<file path="src/rtl/traffic_pkg.sv">
// rtl/traffic_pkg.sv - shared state encodings and default timing for the traffic controller
//
// Exports ped_state_t and emg_state_t, used by the request front end.
// Exports the default timing constants, which the controller also reads for its timers.
package traffic_pkg;

  typedef enum logic [1:0] {
    P_IDLE,
    P_PENDING,
    P_SERVING,
    P_COOLDOWN
  } ped_state_t;

  typedef enum logic [1:0] {
    E_OFF,
    E_ON,
    E_HOLD
  } emg_state_t;

  localparam int DEF_DEBOUNCE_CYCLES = 4;
  localparam int DEF_COOLDOWN_CYCLES = 10;
  localparam int DEF_EMG_HOLD_CYCLES = 8;

endpackage

</file>
<file path="src/rtl/input_conditioner.sv">
// rtl/input_conditioner.sv - 2-flop synchronizer, debounce and rising-edge detect for one raw input
//
// Ports:
//   clk, rst_n  clock and synchronous active-low reset
//   raw_in      asynchronous raw field input
//   level_out   debounced level
//   rise_pulse  one-cycle pulse when level_out rises
module input_conditioner #(
  parameter int DEBOUNCE_CYCLES = 4
) (
  input  logic clk,
  input  logic rst_n,
  input  logic raw_in,
  output logic level_out,
  output logic rise_pulse
);

  localparam int CNT_W = $clog2(DEBOUNCE_CYCLES + 1);
  localparam logic [CNT_W-1:0] CNT_LAST = CNT_W'(DEBOUNCE_CYCLES - 1);

  logic             sync1_q, sync1_d;
  logic             sync2_q, sync2_d;
  logic             db_q, db_d;
  logic             db_prev_q, db_prev_d;
  logic [CNT_W-1:0] cnt_q, cnt_d;

  always_comb begin
    sync1_d   = raw_in;
    sync2_d   = sync1_q;
    db_prev_d = db_q;
    db_d      = db_q;
    cnt_d     = '0;
    // Any cycle where the synchronized input agrees with db restarts the run.
    if (sync2_q != db_q) begin
      if (cnt_q == CNT_LAST) begin
        db_d  = ~db_q;
        cnt_d = '0;
      end else begin
        cnt_d = cnt_q + CNT_W'(1);
      end
    end
  end

  always_ff @(posedge clk) begin
    if (!rst_n) begin
      sync1_q   <= 1'b0;
      sync2_q   <= 1'b0;
      db_q      <= 1'b0;
      db_prev_q <= 1'b0;
      cnt_q     <= '0;
    end else begin
      sync1_q   <= sync1_d;
      sync2_q   <= sync2_d;
      db_q      <= db_d;
      db_prev_q <= db_prev_d;
      cnt_q     <= cnt_d;
    end
  end

  assign level_out  = db_q;
  assign rise_pulse = db_q & ~db_prev_q;

endmodule

</file>
<file path="src/rtl/traffic_request_frontend.sv">
// rtl/traffic_request_frontend.sv - conditions pedestrian button and emergency preempt for the controller
//
// Ports:
//   clk, rst_n          clock and synchronous active-low reset
//   ped_button_raw      asynchronous pedestrian push-button
//   emg_preempt_raw     asynchronous emergency preemption contact
//   pedestrian_walk     grant from the controller, high while pedestrians cross
//   pedestrian_request  held request to the controller until walk is granted
//   emergency           emergency level with release hold
//   ped_wait_lamp       "request registered" indicator on the button housing
module traffic_request_frontend
  import traffic_pkg::*;
#(
  parameter int DEBOUNCE_CYCLES = DEF_DEBOUNCE_CYCLES,
  parameter int COOLDOWN_CYCLES = DEF_COOLDOWN_CYCLES,
  parameter int EMG_HOLD_CYCLES = DEF_EMG_HOLD_CYCLES
) (
  input  logic clk,
  input  logic rst_n,
  input  logic ped_button_raw,
  input  logic emg_preempt_raw,
  input  logic pedestrian_walk,
  output logic pedestrian_request,
  output logic emergency,
  output logic ped_wait_lamp
);

  localparam int CD_W = $clog2(COOLDOWN_CYCLES + 1);
  localparam int EH_W = $clog2(EMG_HOLD_CYCLES + 1);
  localparam logic [CD_W-1:0] CD_LOAD = CD_W'(COOLDOWN_CYCLES - 1);
  localparam logic [EH_W-1:0] EH_LOAD = EH_W'(EMG_HOLD_CYCLES - 1);

  logic ped_level, ped_press;
  logic emg_level, emg_rise;

  // The pedestrian FSM needs only the press pulse, and the emergency FSM only the level.
  logic unused_cond;
  assign unused_cond = ped_level ^ emg_rise;

  input_conditioner #(.DEBOUNCE_CYCLES(DEBOUNCE_CYCLES)) u_ped_cond (
    .clk        (clk),
    .rst_n      (rst_n),
    .raw_in     (ped_button_raw),
    .level_out  (ped_level),
    .rise_pulse (ped_press)
  );

  input_conditioner #(.DEBOUNCE_CYCLES(DEBOUNCE_CYCLES)) u_emg_cond (
    .clk        (clk),
    .rst_n      (rst_n),
    .raw_in     (emg_preempt_raw),
    .level_out  (emg_level),
    .rise_pulse (emg_rise)
  );

  ped_state_t      ped_state_q, ped_state_d;
  logic [CD_W-1:0] cd_cnt_q, cd_cnt_d;
  logic            deferred_q, deferred_d;
  emg_state_t      emg_state_q, emg_state_d;
  logic [EH_W-1:0] hold_cnt_q, hold_cnt_d;

  always_comb begin
    ped_state_d = ped_state_q;
    cd_cnt_d    = cd_cnt_q;
    deferred_d  = deferred_q;
    case (ped_state_q)
      P_IDLE: begin
        if (ped_press) ped_state_d = P_PENDING;
      end
      P_PENDING: begin
        // A press coinciding with the grant is absorbed by the grant.
        if (pedestrian_walk) ped_state_d = P_SERVING;
      end
      P_SERVING: begin
        if (!pedestrian_walk) begin
          ped_state_d = P_COOLDOWN;
          cd_cnt_d    = CD_LOAD;
          deferred_d  = 1'b0;
        end
      end
      P_COOLDOWN: begin
        if (cd_cnt_q == '0) begin
          ped_state_d = (deferred_q || ped_press) ? P_PENDING : P_IDLE;
          deferred_d  = 1'b0;
        end else begin
          cd_cnt_d = cd_cnt_q - CD_W'(1);
          if (ped_press) deferred_d = 1'b1;
        end
      end
      default: ped_state_d = P_IDLE;
    endcase
  end

  always_comb begin
    emg_state_d = emg_state_q;
    hold_cnt_d  = hold_cnt_q;
    case (emg_state_q)
      E_OFF: begin
        if (emg_level) emg_state_d = E_ON;
      end
      E_ON: begin
        if (!emg_level) begin
          emg_state_d = E_HOLD;
          hold_cnt_d  = EH_LOAD;
        end
      end
      E_HOLD: begin
        // Re-assertion wins even on the final hold cycle.
        if (emg_level) begin
          emg_state_d = E_ON;
        end else if (hold_cnt_q == '0) begin
          emg_state_d = E_OFF;
        end else begin
          hold_cnt_d = hold_cnt_q - EH_W'(1);
        end
      end
      default: emg_state_d = E_OFF;
    endcase
  end

  always_ff @(posedge clk) begin
    if (!rst_n) begin
      ped_state_q <= P_IDLE;
      cd_cnt_q    <= '0;
      deferred_q  <= 1'b0;
      emg_state_q <= E_OFF;
      hold_cnt_q  <= '0;
    end else begin
      ped_state_q <= ped_state_d;
      cd_cnt_q    <= cd_cnt_d;
      deferred_q  <= deferred_d;
      emg_state_q <= emg_state_d;
      hold_cnt_q  <= hold_cnt_d;
    end
  end

  assign pedestrian_request = (ped_state_q == P_PENDING);
  assign ped_wait_lamp      = (ped_state_q == P_PENDING) ||
                              ((ped_state_q == P_COOLDOWN) && deferred_q);
  assign emergency          = (emg_state_q != E_OFF);

endmodule

</file>
<file path="config.mk">
export PLATFORM = ihp-sg13g2
export DESIGN_NAME = traffic_request_frontend
export DESIGN_NICKNAME = d
export VERILOG_FILES = /design/src/rtl/traffic_pkg.sv /design/src/rtl/input_conditioner.sv /design/src/rtl/traffic_request_frontend.sv
export SDC_FILE = /design/constraint.sdc
export NUM_CORES = 1
export LEC_CHECK = 0
export ABC_AREA = 1
export ABC_CLOCK_PERIOD_IN_PS = 2300
export BUFFER_PORTS_ARGS = -buffer_cell sg13g2_buf_2
export CAP_MARGIN = 30
export CORE_ASPECT_RATIO = 0.9
export CORE_MARGIN = 24
export CORE_UTILIZATION = 26
export DETAILED_ROUTE_END_ITERATION = 10
export PLACE_DENSITY = 0.53
export SLEW_MARGIN = 10
export SYNTH_ARGS = -nofsm -noshare
export SYNTH_HDL_FRONTEND = slang
export SYNTH_SLANG_ARGS = --single-unit
</file>
<file path="constraint.sdc">
create_clock -name clk -period 2.3 [get_ports clk]
set_input_delay 0.115 -clock clk [delete_from_list [all_inputs] [get_ports clk]]
set_output_delay 0.115 -clock clk [all_outputs]
set_load 0.02 [all_outputs]
</file>
<file path="ihp-sg13g2_excerpts/config.mk">
# Excerpt of ihp-sg13g2/config.mk
# The design's config.mk overrides what is set with ?=.
export DONT_USE_CELLS += \
sg13g2_lgcp_1 \
sg13g2_sighold \
sg13g2_slgcp_1 \
sg13g2_dfrbp_2
export MIN_ROUTING_LAYER    ?= Metal2
export MAX_ROUTING_LAYER    ?= Metal5
</file>
<file path="ihp-sg13g2_excerpts/tech.lef">
# Excerpt of ihp-sg13g2/lef/sg13g2_tech.lef
LAYER Metal1
  TYPE ROUTING ;
  DIRECTION HORIZONTAL ;
  PITCH 0.42 ;
  WIDTH 0.16 ;
END Metal1
LAYER Metal2
  TYPE ROUTING ;
  DIRECTION VERTICAL ;
  PITCH 0.48 ;
  WIDTH 0.20 ;
END Metal2
LAYER Metal3
  TYPE ROUTING ;
  DIRECTION HORIZONTAL ;
  PITCH 0.42 ;
  WIDTH 0.20 ;
END Metal3
LAYER Metal4
  TYPE ROUTING ;
  DIRECTION VERTICAL ;
  PITCH 0.48 ;
  WIDTH 0.20 ;
END Metal4
LAYER Metal5
  TYPE ROUTING ;
  DIRECTION HORIZONTAL ;
  PITCH 0.42 ;
  WIDTH 0.20 ;
END Metal5
# Excerpt of ihp-sg13g2/lef/sg13g2_stdcell.lef
SITE CoreSite
  CLASS CORE ;
  SIZE 0.48 BY 3.78 ;
END CoreSite
</file>
<file path="ihp-sg13g2_excerpts/setRC.tcl">
# Excerpt of ihp-sg13g2/setRC.tcl
# Resistance in kohm and capacitance in pF, per um of wire. Final timing uses extracted values instead.
set_layer_rc -layer Metal2 -resistance 2.53519E-03 -capacitance 1.69121E-04
set_layer_rc -layer Metal3 -resistance 1.54329E-03 -capacitance 1.82832E-04
set_layer_rc -layer Metal4 -resistance 6.31424E-04 -capacitance 1.66454E-04
set_layer_rc -layer Metal5 -resistance 6.84051E-04 -capacitance 8.57431E-05
set_wire_rc -signal -resistance 2.07259E-03 -capacitance 1.73072E-04
set_wire_rc -clock -resistance 2.48603E-03 -capacitance 1.44812E-04
</file>
<file path="ihp-sg13g2_excerpts/cells.lib">
/* Parts of the Liberty data used for synthesis and timing (excerpt, values as in the source). It
   holds, for a selection of cell families, the type with the most total area after synthesis of run
   1. It also covers part of the worst setup path after synthesis of run 1. Delay tables are given
   for some arcs of that path, cut to the rows and columns near its slews and loads. The other
   tables are samples, cut to their first index points. Everything else is left out. */
/* ihp-sg13g2/lib/sg13g2_stdcell_typ_1p20V_25C.lib */
library (sg13g2_stdcell_typ_1p20V_25C) {
  delay_model : table_lookup;
  capacitive_load_unit (1,pf);
  leakage_power_unit : "1pW";
  time_unit : "1ns";
  voltage_unit : "1V";
  nom_temperature : 25;
  nom_voltage : 1.2;
  operating_conditions (sg13g2_stdcell_typ_1p20V_25C) {
    process : 1;
    temperature : 25;
    voltage : 1.2;
  }
  lu_table_template (TIMING_DELAY_7x7ds1) {
    variable_1 : input_net_transition;
    variable_2 : total_output_net_capacitance;
  }
  power_lut_template (passive_POWER_7x1ds1) {
    variable_1 : input_transition_time;
  }
  cell (sg13g2_a21oi_1) {
    area : 9.072;
    cell_leakage_power : 114.477;
    pin (Y) {
      direction : "output";
      function : "!((A1*A2)+B1)";
      timing () {
        related_pin : "A1";
        timing_sense : negative_unate;
        timing_type : combinational;
        cell_fall (TIMING_DELAY_7x7ds1) {
          index_1 ("0.0966, 0.174, 0.3294");
          index_2 ("0.001, 0.0234");
          values ( \
            "0.0686326, 0.176287", \
            "0.0868663, 0.213236", \
            "0.112125, 0.271752" \
          );
        }
      }
      timing () {
        related_pin : "A2";
        timing_sense : negative_unate;
        timing_type : combinational;
        cell_rise (TIMING_DELAY_7x7ds1) {
          index_1 ("0.0186, 0.0966, 0.174");
          index_2 ("0.001, 0.0234, 0.039");
          values ( \
            "0.0549455, 0.186451, 0.276798", \
            "0.0831245, 0.219637, 0.310125", \
            "0.100136, 0.247476, 0.338835" \
          );
        }
      }
    }
    pin (A1) {
      direction : "input";
      capacitance : 0.00301392;
      rise_capacitance : 0.00298592;
      fall_capacitance : 0.00304192;
    }
    pin (A2) {
      direction : "input";
      capacitance : 0.00304949;
      rise_capacitance : 0.00309582;
      fall_capacitance : 0.00300316;
    }
    pin (B1) {
      direction : "input";
      capacitance : 0.00287829;
      rise_capacitance : 0.0029488;
      fall_capacitance : 0.00280779;
    }
  }
  cell (sg13g2_dfrbpq_1) {
    area : 48.9888;
    cell_leakage_power : 510.516;
    pin (Q) {
      direction : "output";
      function : "IQ";
      timing () {
        related_pin : "CLK";
        timing_sense : non_unate;
        timing_type : rising_edge;
        cell_rise (TIMING_DELAY_7x7ds1) {
          index_1 ("0.0186, 0.0966");
          index_2 ("0.001, 0.0234, 0.039");
          values ( \
            "0.156312, 0.221556, 0.264872", \
            "0.193883, 0.259702, 0.303134" \
          );
        }
      }
    }
    pin (CLK) {
      direction : "input";
      capacitance : 0.00276968;
      rise_capacitance : 0.00296935;
      fall_capacitance : 0.00253673;
      internal_power () {
        rise_power (passive_POWER_7x1ds1) {
          index_1 ("0.0186, 0.0966");
          values ( \
            "0.0110468, 0.0106605" \
          );
        }
      }
    }
    pin (D) {
      direction : "input";
      capacitance : 0.00141962;
      rise_capacitance : 0.00140953;
      fall_capacitance : 0.00142972;
    }
    pin (RESET_B) {
      direction : "input";
      capacitance : 0.00508666;
      rise_capacitance : 0.00509659;
      fall_capacitance : 0.00507838;
    }
    ff (IQ,IQN) {
      clear : "RESET_B'";
      clocked_on : "CLK";
      next_state : "D";
    }
  }
  cell (sg13g2_inv_4) {
    area : 10.8864;
    pin (Y) {
      direction : "output";
      function : "!(A)";
      timing () {
        related_pin : "A";
        timing_sense : negative_unate;
        timing_type : combinational;
        cell_fall (TIMING_DELAY_7x7ds1) {
          index_1 ("0.0186, 0.0966, 0.174");
          index_2 ("0.001, 0.0936");
          values ( \
            "0.0162646, 0.0721143", \
            "0.0319803, 0.117677", \
            "0.0399339, 0.151627" \
          );
        }
      }
    }
    pin (A) {
      direction : "input";
      capacitance : 0.0112211;
      rise_capacitance : 0.0114223;
      fall_capacitance : 0.0110198;
    }
  }
  cell (sg13g2_nand2_1) {
    area : 7.2576;
    cell_leakage_power : 81.2456;
    pin (Y) {
      direction : "output";
      function : "!(A*B)";
    }
    pin (A) {
      direction : "input";
      capacitance : 0.00288593;
      rise_capacitance : 0.00292764;
      fall_capacitance : 0.00284422;
    }
    pin (B) {
      direction : "input";
      capacitance : 0.00297812;
      rise_capacitance : 0.00309603;
      fall_capacitance : 0.0028602;
    }
  }
  cell (sg13g2_nor2_1) {
    area : 7.2576;
    pin (Y) {
      direction : "output";
      function : "!(A+B)";
      timing () {
        related_pin : "B";
        timing_sense : negative_unate;
        timing_type : combinational;
        cell_rise (TIMING_DELAY_7x7ds1) {
          index_1 ("0.0186, 0.0966, 0.174");
          index_2 ("0.0234, 0.039");
          values ( \
            "0.167884, 0.257977", \
            "0.203188, 0.293381", \
            "0.236449, 0.327929" \
          );
        }
      }
    }
    pin (A) {
      direction : "input";
      capacitance : 0.00304068;
      rise_capacitance : 0.00301218;
      fall_capacitance : 0.00306918;
    }
    pin (B) {
      direction : "input";
      capacitance : 0.00291906;
      rise_capacitance : 0.00299277;
      fall_capacitance : 0.00284534;
    }
  }
}
</file>
## Cells and area after synthesis of run 1, for the excerpt's cell types

Cells by type:

| library cell | count | total area (µm²) |
|---|---|---|
| dfrbpq_1 | 26 | 1273.7 |
| nand2_1 | 25 | 181.4 |
| a21oi_1 | 15 | 136.1 |
| nor2_1 | 14 | 101.6 |
| inv_4 | 2 | 21.8 |
| types not in the excerpt (17) | 68 | 576.9 |
| all cells | 150 | 2291.5 |

## Slew, load and delay along the worst setup path after synthesis of run 1

OpenSTA, ideal clock, no wires.

- Path type: register to register
- Launch clock arrival: 0.0000 ns

Arc by arc:

| library cell | timing arc | transitions | slew at the input (ns) | load capacitance (pF) | arc delay (ns) | output arrival (ns) |
|---|---|---|---|---|---|---|
| dfrbpq_1 | CLK->Q | rise->rise | 0.0000 | 0.0260 | 0.2198 | 0.2198 |
| inv_4 | A->Y | rise->fall | 0.1138 | 0.0142 | 0.0468 | 0.2666 |
| nor2_1 | B->Y | fall->rise | 0.0324 | 0.0286 | 0.2044 | 0.4710 |
| a21oi_1 | A1->Y | rise->fall | 0.2497 | 0.0030 | 0.1119 | 0.5829 |
| a21oi_1 | A2->Y | fall->rise | 0.0768 | 0.0014 | 0.0784 | 0.6613 |

- Arrival time: 0.6613 ns
- Data required time: 2.1737 ns
- Setup slack: 1.5124 ns

==> flow_summary.yaml, run 1 <==
cts:
  cts-root-buf: "buf_4"
  post-cts-setup-buffers: 0
  cts_hold_buf: 0
  cts_tree: "built"
  clock-sinks: 26
  cts_buffer_depth: 2
  numCtsBuffers: 5
  clk_latency_ns: 0.20
  clk_pin_slew_worst_paths_ns: 0.05
  ctsResizeCount: 0
  h-tree-depth: 2
global_routing:
  grt_pass1_vias: 950
  grt_max_degree: 9
  grt_usage: 0.0218
  antenna_found_initial: 0
  grt_first_pass_wirelength_um: 4970
  grt_overflow_total: 0
timing:
  drv_fanout: 0
  clock_skew_ns: 0.00179
  max_freq_ghz: 1.04
  hold_viol_final: 0
  setup_viol: 0
  finalCritPeriodShare: 0.418
  worstMarginPinSlew_ns: 0.177
  min_period_ns: 0.962
  slew_violations: 0
  slew_headroom: 0.930
  rsz0062_at_grt: "false"
  fin_tns_setup_ns: 0
yosys:
  yosys.area.top_type: "dfrbpq_1"
  yosys_warnings: 1
  ys_seq_elements: 26
  ys_types: 22
  synth_cells: 150
  synth_area_sq_mm: 0.00229
  yosysTopAreaCellShare: 0.556
  syn_avg_cell_area_sq_um: 15.3
  ys_seq_area_frac: 0.556
  synth_area_leaders: "dfrbpq_1 56%, nand2_1 7.9%, inv_1 5.9%"
cells_and_area:
  utilization: 0.317
  n_antenna_cell: 0
  syn2layout_area_growth_pct: 13.6
  final_common_cell: "inv_1"
  final_cell_mix: "27 x inv_1, 26 x dfrbpq_1, 26 x tiehi"
  fill_cells: 560
  nets: 194
  drive_gt1_frac: 0.0952
critical_path:
  cp-end-kind: "primary output"
  crit_path_start_kind: "register"
  cp_max_fo: 6
  arrival_ns: 0.85
  cp.required_ns: 2.18
  crit_type: "register to primary output"
floorplan:
  start_util: 0.279
  fp-row-count: 22
  die_w_um: 147
  core-area_sq_mm: 0.00822
  io_pins: 8
  dieHeight_um: 137
  die-area_sq_mm: 0.0201
  taps: 0
routing:
  wl_um: 2920
  drc_errors: 0
  initialDrtViolationCount: 36
  first_pass_iters: 4
  wl_metal2_um: 1450
  wl_metal4_um: 2
  ant_nets: 0
  routed_via_density: 4.88
  wire_per_inst_um: 15.4
  vias: 923
  top_layer: "Metal4"
  wl_metal3_um: 1470
power:
  pwr-share-clk: 0.221
  power.density_mw_per_mm2: 311
  comb_power_share: 0.020
  switching_share: 0.134
  ir_worst_vdd_v: 0.00287
  leakage_nw: 355
  switching_power_w: 0.000109
  internal_power_w: 0.000701
  seqPwrFrac: 0.759
placement:
  gp_congestion: 0.476
  dp_hpwl_um: 2280
  port_buffers: 7
run:
  max_cap_violations: 0
status:
  status: "complete, no violations"
min_path:
  hp-class: "input pin to register"
-- sequential cells by signal, indices dropped and copies added (netlist names), 2 cells and up --
register          flops
u_ped_cond.cnt_q      3
emg_state_q           2
u_emg_cond.cnt_q      3
cd_cnt_q              4
ped_state_q           2
hold_cnt_q            4
-- power by group through the flow --
stage	registers, W	clock network, W	logic [W]
6_report	0.000615	0.000179	0.0000165
3_5_place_dp	0.000623	0	0.0000163
4_1_cts	0.000614	0.000189	0.0000163
3_3_place_gp	0.000623	0	0.0000162
5_1_grt	0.000613	0.000208	0.0000197
2_1_floorplan	0.000623	0	0.0000124
-- through the flow --
step	cell area (sq um)	hold WS (ns)	total power (W)	worst slack [ns]	std cells
detailed placement	2520	0.245	0.000640	1.41	182
CTS	2600	0.0520	0.000819	1.31	189
floorplan	2470	0.198	0.000635	1.51	175
global placement	2520	0.247	0.000639	1.40	182
global route	2600	0.0516	0.000841	1.25	189
finish	2600	0.0606	0.000810	1.34	189
-- routing by layer --
metal / track usage / vias to the layer above
Metal5: 0 / -
Metal2: 0.0464 / 374
Metal3: 0.0410 / 2
Metal4: 0 / 0
Metal1: - / 547
-- worst paths after layout --
path | start | end | slack [ns] | cells past startpoint
worst max-delay path | ped_state_q[0] | ped_wait_lamp | 1.34 | 4
worst min-delay path | ped_button_raw | u_ped_cond.sync1_q | 0.06 | 3
worst max register to register | ped_state_q[0] | cd_cnt_q[0] | 1.43 | 7
worst min register to register | u_ped_cond.sync1_q | u_ped_cond.sync2_q | 0.26 | 2
-- area by class of cell --
cell class	instances	area, sq um	share of cell area
clock buffers	5	72.6	0.0279
clock inverters	2	10.9	0.00418
inverters	27	158	0.0606
multi-input cells	94	822	0.316
flip-flops and latches	26	1270	0.489
tie cells	26	189	0.0725
repair buffers	9	78.0	0.0300
-- critical path: stages (launching register included) --
cell and delay (ns):
dfrbpq_1 0.26, inv_4 0.05, nor2_1 0.13, a21o_1 0.11, buf_2 0.10
-- synth_stat cells, drive strengths merged --
cell / count
nand3: 11
tiehi: 1
dfrbpq: 26
buf: 2
a21oi: 15
inv: 27
and3: 1
nor2: 16
a21o: 2
a22oi: 1
nand2: 26
nor2b: 4
o21ai: 6
nor3: 7
xnor2: 2
nand3b: 1
nand2b: 2
-- cell families (layout without fill, tap and decap cells) --
| logic type | count (synthesis) | count (layout) | share of synthesized area |
|---|---|---|---|
| DFF | 26 | 26 | 0.556 |
| AOI/OAI and AO/OA | 24 | 24 | 0.0990 |
| and+or+nand+nor | 68 | 68 | 0.247 |
| xor gates and xnor gates | 2 | 2 | 0.0127 |
| buffers and inverters | 29 | 43 | 0.0823 |
| other | 1 | 26 | 0.00317 |
Note: power is estimated with default switching activity, not from simulation.
==> run 2: changes to the inputs <==
--- a/config.mk
+++ b/config.mk
@@ -6,7 +6,7 @@
 export NUM_CORES = 1
 export LEC_CHECK = 0
 export ABC_AREA = 1
-export ABC_CLOCK_PERIOD_IN_PS = 2300
+export ABC_CLOCK_PERIOD_IN_PS = 900
 export BUFFER_PORTS_ARGS = -buffer_cell sg13g2_buf_2
 export CAP_MARGIN = 30
 export CORE_ASPECT_RATIO = 0.9
==> constraint.sdc (replaced) <==
create_clock -name clk -period 0.9 [get_ports clk]
set_input_delay 0.045 -clock clk [delete_from_list [all_inputs] [get_ports clk]]
set_output_delay 0.045 -clock clk [all_outputs]
set_load 0.02 [all_outputs]
==> flow_summary.yaml, run 2 (synthesized netlist as in run 1, its figures left out) <==
status:
  status: "complete, no violations"
cts:
  clk_latency_ns: 0.20
  h-tree-depth: 2
  numCtsBuffers: 5
  cts-root-buf: "buf_4"
  cts_buffer_depth: 2
  clk_pin_slew_worst_paths_ns: 0.05
  cts_tree: "built"
  clock-sinks: 26
global_routing:
  grt_pass1_vias: 955
  grt_first_pass_wirelength_um: 5030
  grt_max_degree: 8
  antenna_found_initial: 0
  grt_usage: 0.0223
  grt_overflow_total: 0
placement:
  place_area_sq_mm: 0.00253
  dp_hpwl_um: 2300
  post-place-ws_ns: 0.0305
  gp_congestion: 0.478
  port_buffers: 7
critical_path:
  max_stage_delay_ns: 0.23
  critical_path.most_common_cell: "nand2_1"
  ff2ff_path_depth: 7
  crit_type: "register to register"
  cp_max_fo: 6
  crit_slowest_cell: "dfrbpq_2"
  arrival_ns: 0.89
  cp-end-kind: "register"
  crit_path_start_kind: "register"
  cp.required_ns: 0.97
  crit_chain: "inv_4 -> nand2_1 -> inv_1 -> nand2b_1 -> nand2_1 -> nand2_1 -> a21oi_1"
routing:
  ant_nets: 0
  wire_per_inst_um: 15.4
  routed_via_density: 4.76
  drc_errors: 0
  vias: 924
  initialDrtViolationCount: 20
  first_pass_iters: 5
  wl_um: 2990
cells_and_area:
  fin_area_sq_mm: 0.00268
  syn2layout_area_growth_pct: 16.9
  largestRegisters: "cd_cnt_q (4), hold_cnt_q (4)"
  final_cell_mix: "27 x inv_1, 26 x tiehi, 24 x dfrbpq_1"
  nets: 199
  multi_input_area_sq_um: 840
  fill_cells: 563
  final_common_cell: "inv_1"
  layout.area.seq_sq_mm: 0.00128
  drive_gt1_frac: 0.124
  n_antenna_cell: 0
power:
  fin_total_pwr_w: 0.00208
  ir_worst_vdd_v: 0.00507
  leakage_nw: 351
  power.density_mw_per_mm2: 776
floorplan:
  io_pins: 8
  dieHeight_um: 137
  start_util: 0.279
  fp-row-count: 22
  taps: 0
  die-area_sq_mm: 0.0201
  die_w_um: 147
  core-area_sq_mm: 0.00822
timing:
  slew_violations: 0
  min_period_ns: 0.820
  worstMarginPinSlew_ns: 0.149
  rsz0062_at_grt: "false"
  drv_fanout: 0
  hold_viol_final: 0
  finalCritPeriodShare: 0.911
  slew_headroom: 0.940
  fin_tns_setup_ns: 0
  setup_viol: 0
  holdWs_ns: 0.0270
  max_freq_ghz: 1.22
  clock_skew_ns: 0.00948
  timing.final.ws_setup_ns: 0.0799
min_path:
  min_path_cells: 3
  hp-class: "input pin to register"
run:
  max_cap_violations: 0
-- run 2: layout make-up --
type / instances / area share
clock buffer: 5 / 0.0271
clock inverter: 2 / 0.00406
inverter: 27 / 0.0589
multi-input combinational: 94 / 0.313
sequential: 26 / 0.477
tie: 26 / 0.0704
timing repair buffer: 14 / 0.0494
-- run 2: timing repair --
| item | 4_1_cts | 5_1_grt |
|---|---|---|
| gates resized for setup | 1 | 5 |
| pin swaps | 0 | 2 |
| gates cloned | 0 | 0 |
| setup endpoints to repair | 1 | 7 |
| setup buffers | 0 | 2 |
| hold endpoints to repair | 2 | 0 |
| hold buffers | 2 | 0 |
-- run 2: final timing paths --
| check | slack [ns] | end | start |
|---|---|---|---|
| max | 0.08 | cd_cnt_q[1] | ped_state_q[0] |
| min | 0.03 | cd_cnt_q[2] | rst_n |
| max reg2reg | 0.08 | cd_cnt_q[1] | ped_state_q[0] |
| min reg2reg | 0.26 | u_ped_cond.sync2_q | u_ped_cond.sync1_q |
-- run 2: where the power goes --
part	internal (W)	switching [W]	total [W]
Combinational	0.0000167	0.0000305	0.0000472
Sequential	0.00157	0.00000297	0.00157
Clock	0.000212	0.000250	0.000463
Total	0.00180	0.000284	0.00208
-- run 2: metal layers --
metal | wire, um | GRT usage
Metal2 | 1490 | 0.0478
Metal3 | 1470 | 0.0417
Metal4 | 25 | 0
Metal5 | 0 | 0
-- run 2: worst max-delay path: cells and delay by family (launching register included) --
| family | cells | cell delay (ns) |
|---|---|---|
| buf+inv | 2 | 0.09 |
| flops | 1 | 0.23 |
| compound gates | 1 | 0.06 |
| simple gates | 4 | 0.30 |
-- run 2: per-stage QoR --
stage / util / cells
after floorplan: - / 175
after global placement: 0.307 / 183
after detailed placement: 0.307 / 183
after CTS: 0.322 / 192
after global routing: 0.326 / 194
final: 0.326 / 194
==> run 3: changes to the inputs <==
--- a/config.mk
+++ b/config.mk
@@ -13,7 +13,7 @@
 export CORE_MARGIN = 24
 export CORE_UTILIZATION = 26
 export DETAILED_ROUTE_END_ITERATION = 10
-export PLACE_DENSITY = 0.53
+export PLACE_DENSITY_LB_ADDON = 0.08
 export SLEW_MARGIN = 10
 export SYNTH_ARGS = -nofsm -noshare
 export SYNTH_HDL_FRONTEND = slang
==> flow_summary.yaml, run 3 (synthesized netlist as in run 1, its figures left out) <==
floorplan:
  fp-row-count: 22
  die_w_um: 147
  start_util: 0.279
  dieHeight_um: 137
  die-area_sq_mm: 0.0201
  taps: 0
  io_pins: 8
  core-area_sq_mm: 0.00822
critical_path:
  critPathBufInv: 1
  arrival_ns: 0.89
  cp-end-kind: "register"
  cp_max_fo: 3
  crit_chain: "buf_1 -> nor2_1 -> nand3_1 -> nand3_1 -> and3_1"
  crit_type: "register to register"
  cp.required_ns: 0.97
  cp_top_family: "simple AND/OR/NAND/NOR gates"
  critical_path.most_common_cell: "nand3_1"
  crit_path_start_kind: "register"
  crit_slowest_cell: "dfrbpq_2"
  max_stage_delay_ns: 0.19
routing:
  drc_errors: 0
  wl_metal3_um: 1430
  wl_metal2_um: 1670
  wl_um: 3150
  vias: 959
  wl_metal4_um: 44
  initialDrtViolationCount: 35
  wire_per_inst_um: 15.8
  ant_nets: 0
  first_pass_iters: 4
  routed_via_density: 4.82
cells_and_area:
  n_antenna_cell: 0
  nets: 204
  syn2layout_area_growth_pct: 18.8
  layout.area.seq_sq_mm: 0.00128
  fill_cells: 567
  multi_input_area_sq_um: 842
  final_cells: 199
  drive_gt1_frac: 0.141
  final_cell_mix: "27 x inv_1, 26 x tiehi, 22 x nand2_1"
  largestRegisters: "cd_cnt_q (4), hold_cnt_q (4)"
  final_common_cell: "inv_1"
global_routing:
  antenna_found_initial: 0
  grt_max_degree: 9
  grt_usage: 0.0234
  grt_pass1_vias: 985
  grt_overflow_total: 0
  grt_first_pass_wirelength_um: 5440
min_path:
  hp-class: "input pin to register"
cts:
  cts_buffer_depth: 2
  numCtsBuffers: 5
  clock-sinks: 26
  cts_tree: "built"
  cts-root-buf: "buf_4"
  h-tree-depth: 2
  clk_latency_ns: 0.19
  clk_pin_slew_worst_paths_ns: 0.05
power:
  switching_power_w: 0.000283
  switching_share: 0.136
  leakage_nw: 347
  seqPwrFrac: 0.755
  fin_total_pwr_w: 0.00208
  power.density_mw_per_mm2: 764
  pwr-share-clk: 0.221
  internal_power_w: 0.00180
  comb_power_share: 0.024
  ir_worst_vdd_v: 0.00258
timing:
  finalCritPeriodShare: 0.911
  worstMarginPinSlew_ns: 0.187
  slew_violations: 0
  drv_fanout: 0
  rsz0062_at_grt: "true"
  holdWs_ns: 0.0169
  slew_headroom: 0.926
  setup_viol: 0
  fin_tns_setup_ns: 0
  clock_skew_ns: 0.00334
  min_period_ns: 0.820
  max_freq_ghz: 1.22
  hold_viol_final: 0
status:
  status: "complete, no violations"
placement:
  port_buffers: 7
  placed_cells: 183
  gp_congestion: 0.464
  dp_hpwl_um: 2420
run:
  max_cap_violations: 0
## run 3: repair_timing
| item | CTS | global route |
|---|---|---|
| setup buffers | 0 | 7 |
| setup endpoints to repair | 2 | 9 |
| endpoints found under the hold margin | 2 | 0 |
| resized for setup | 1 | 9 |
| pin swaps | 0 | 5 |
| hold buffers | 2 | 0 |
## run 3: layout make-up
class	count	area share
Sequential cell	26	0.471
Inverter	27	0.0580
Multi-Input combinational cell	94	0.309
Clock buffer	5	0.0266
Tie cell	26	0.0693
Timing Repair Buffer	19	0.0620
Clock inverter	2	0.00400
## run 3: power by group through the flow
| stage | Combinational [W] | Sequential, W | Clock, W |
|---|---|---|---|
| 2_1_floorplan | 0.0000316 | 0.00159 | 0 |
| 5_1_grt | 0.0000573 | 0.00157 | 0.000528 |
| 3_5_place_dp | 0.0000431 | 0.00159 | 0 |
| 4_1_cts | 0.0000483 | 0.00157 | 0.000488 |
| 3_3_place_gp | 0.0000427 | 0.00159 | 0 |
| 6_report | 0.0000496 | 0.00157 | 0.000460 |
## run 3: worst paths after layout
kind / cells past startpoint / startpoint / slack, ns / endpoint
worst max register to register: 5 / emg_state_q[0] / 0.08 / hold_cnt_q[3]
worst min-delay path: 3 / rst_n / 0.02 / u_ped_cond.sync1_q
worst max-delay path: 5 / emg_state_q[0] / 0.08 / hold_cnt_q[3]
worst min register to register: 2 / u_ped_cond.sync1_q / 0.26 / u_ped_cond.sync2_q
## run 3: tightest hold or removal path, stage by stage
cell	delay, ns
buf_2	0.07
nand2_1	0.04
inv_1	0.02
## run 3: per-stage QoR
step / setup slack [ns] / utilization / instance area (sq um)
finish: 0.0801 / 0.331 / 2720
global route: -0.0129 / 0.331 / 2720
CTS: 0.0239 / 0.322 / 2650
detailed placement: 0.00882 / 0.307 / 2530
global placement: 0.0444 / 0.307 / 2530
floorplan: 0.112 / - / 2470
## run 3: metal layers
layer	global-route usage	part of all wire	vias up
Metal1	-	-	564
Metal2	0.0536	0.53	383
Metal3	0.0410	0.45	12
Metal4	0	0.014	0
Metal5	0	0	-
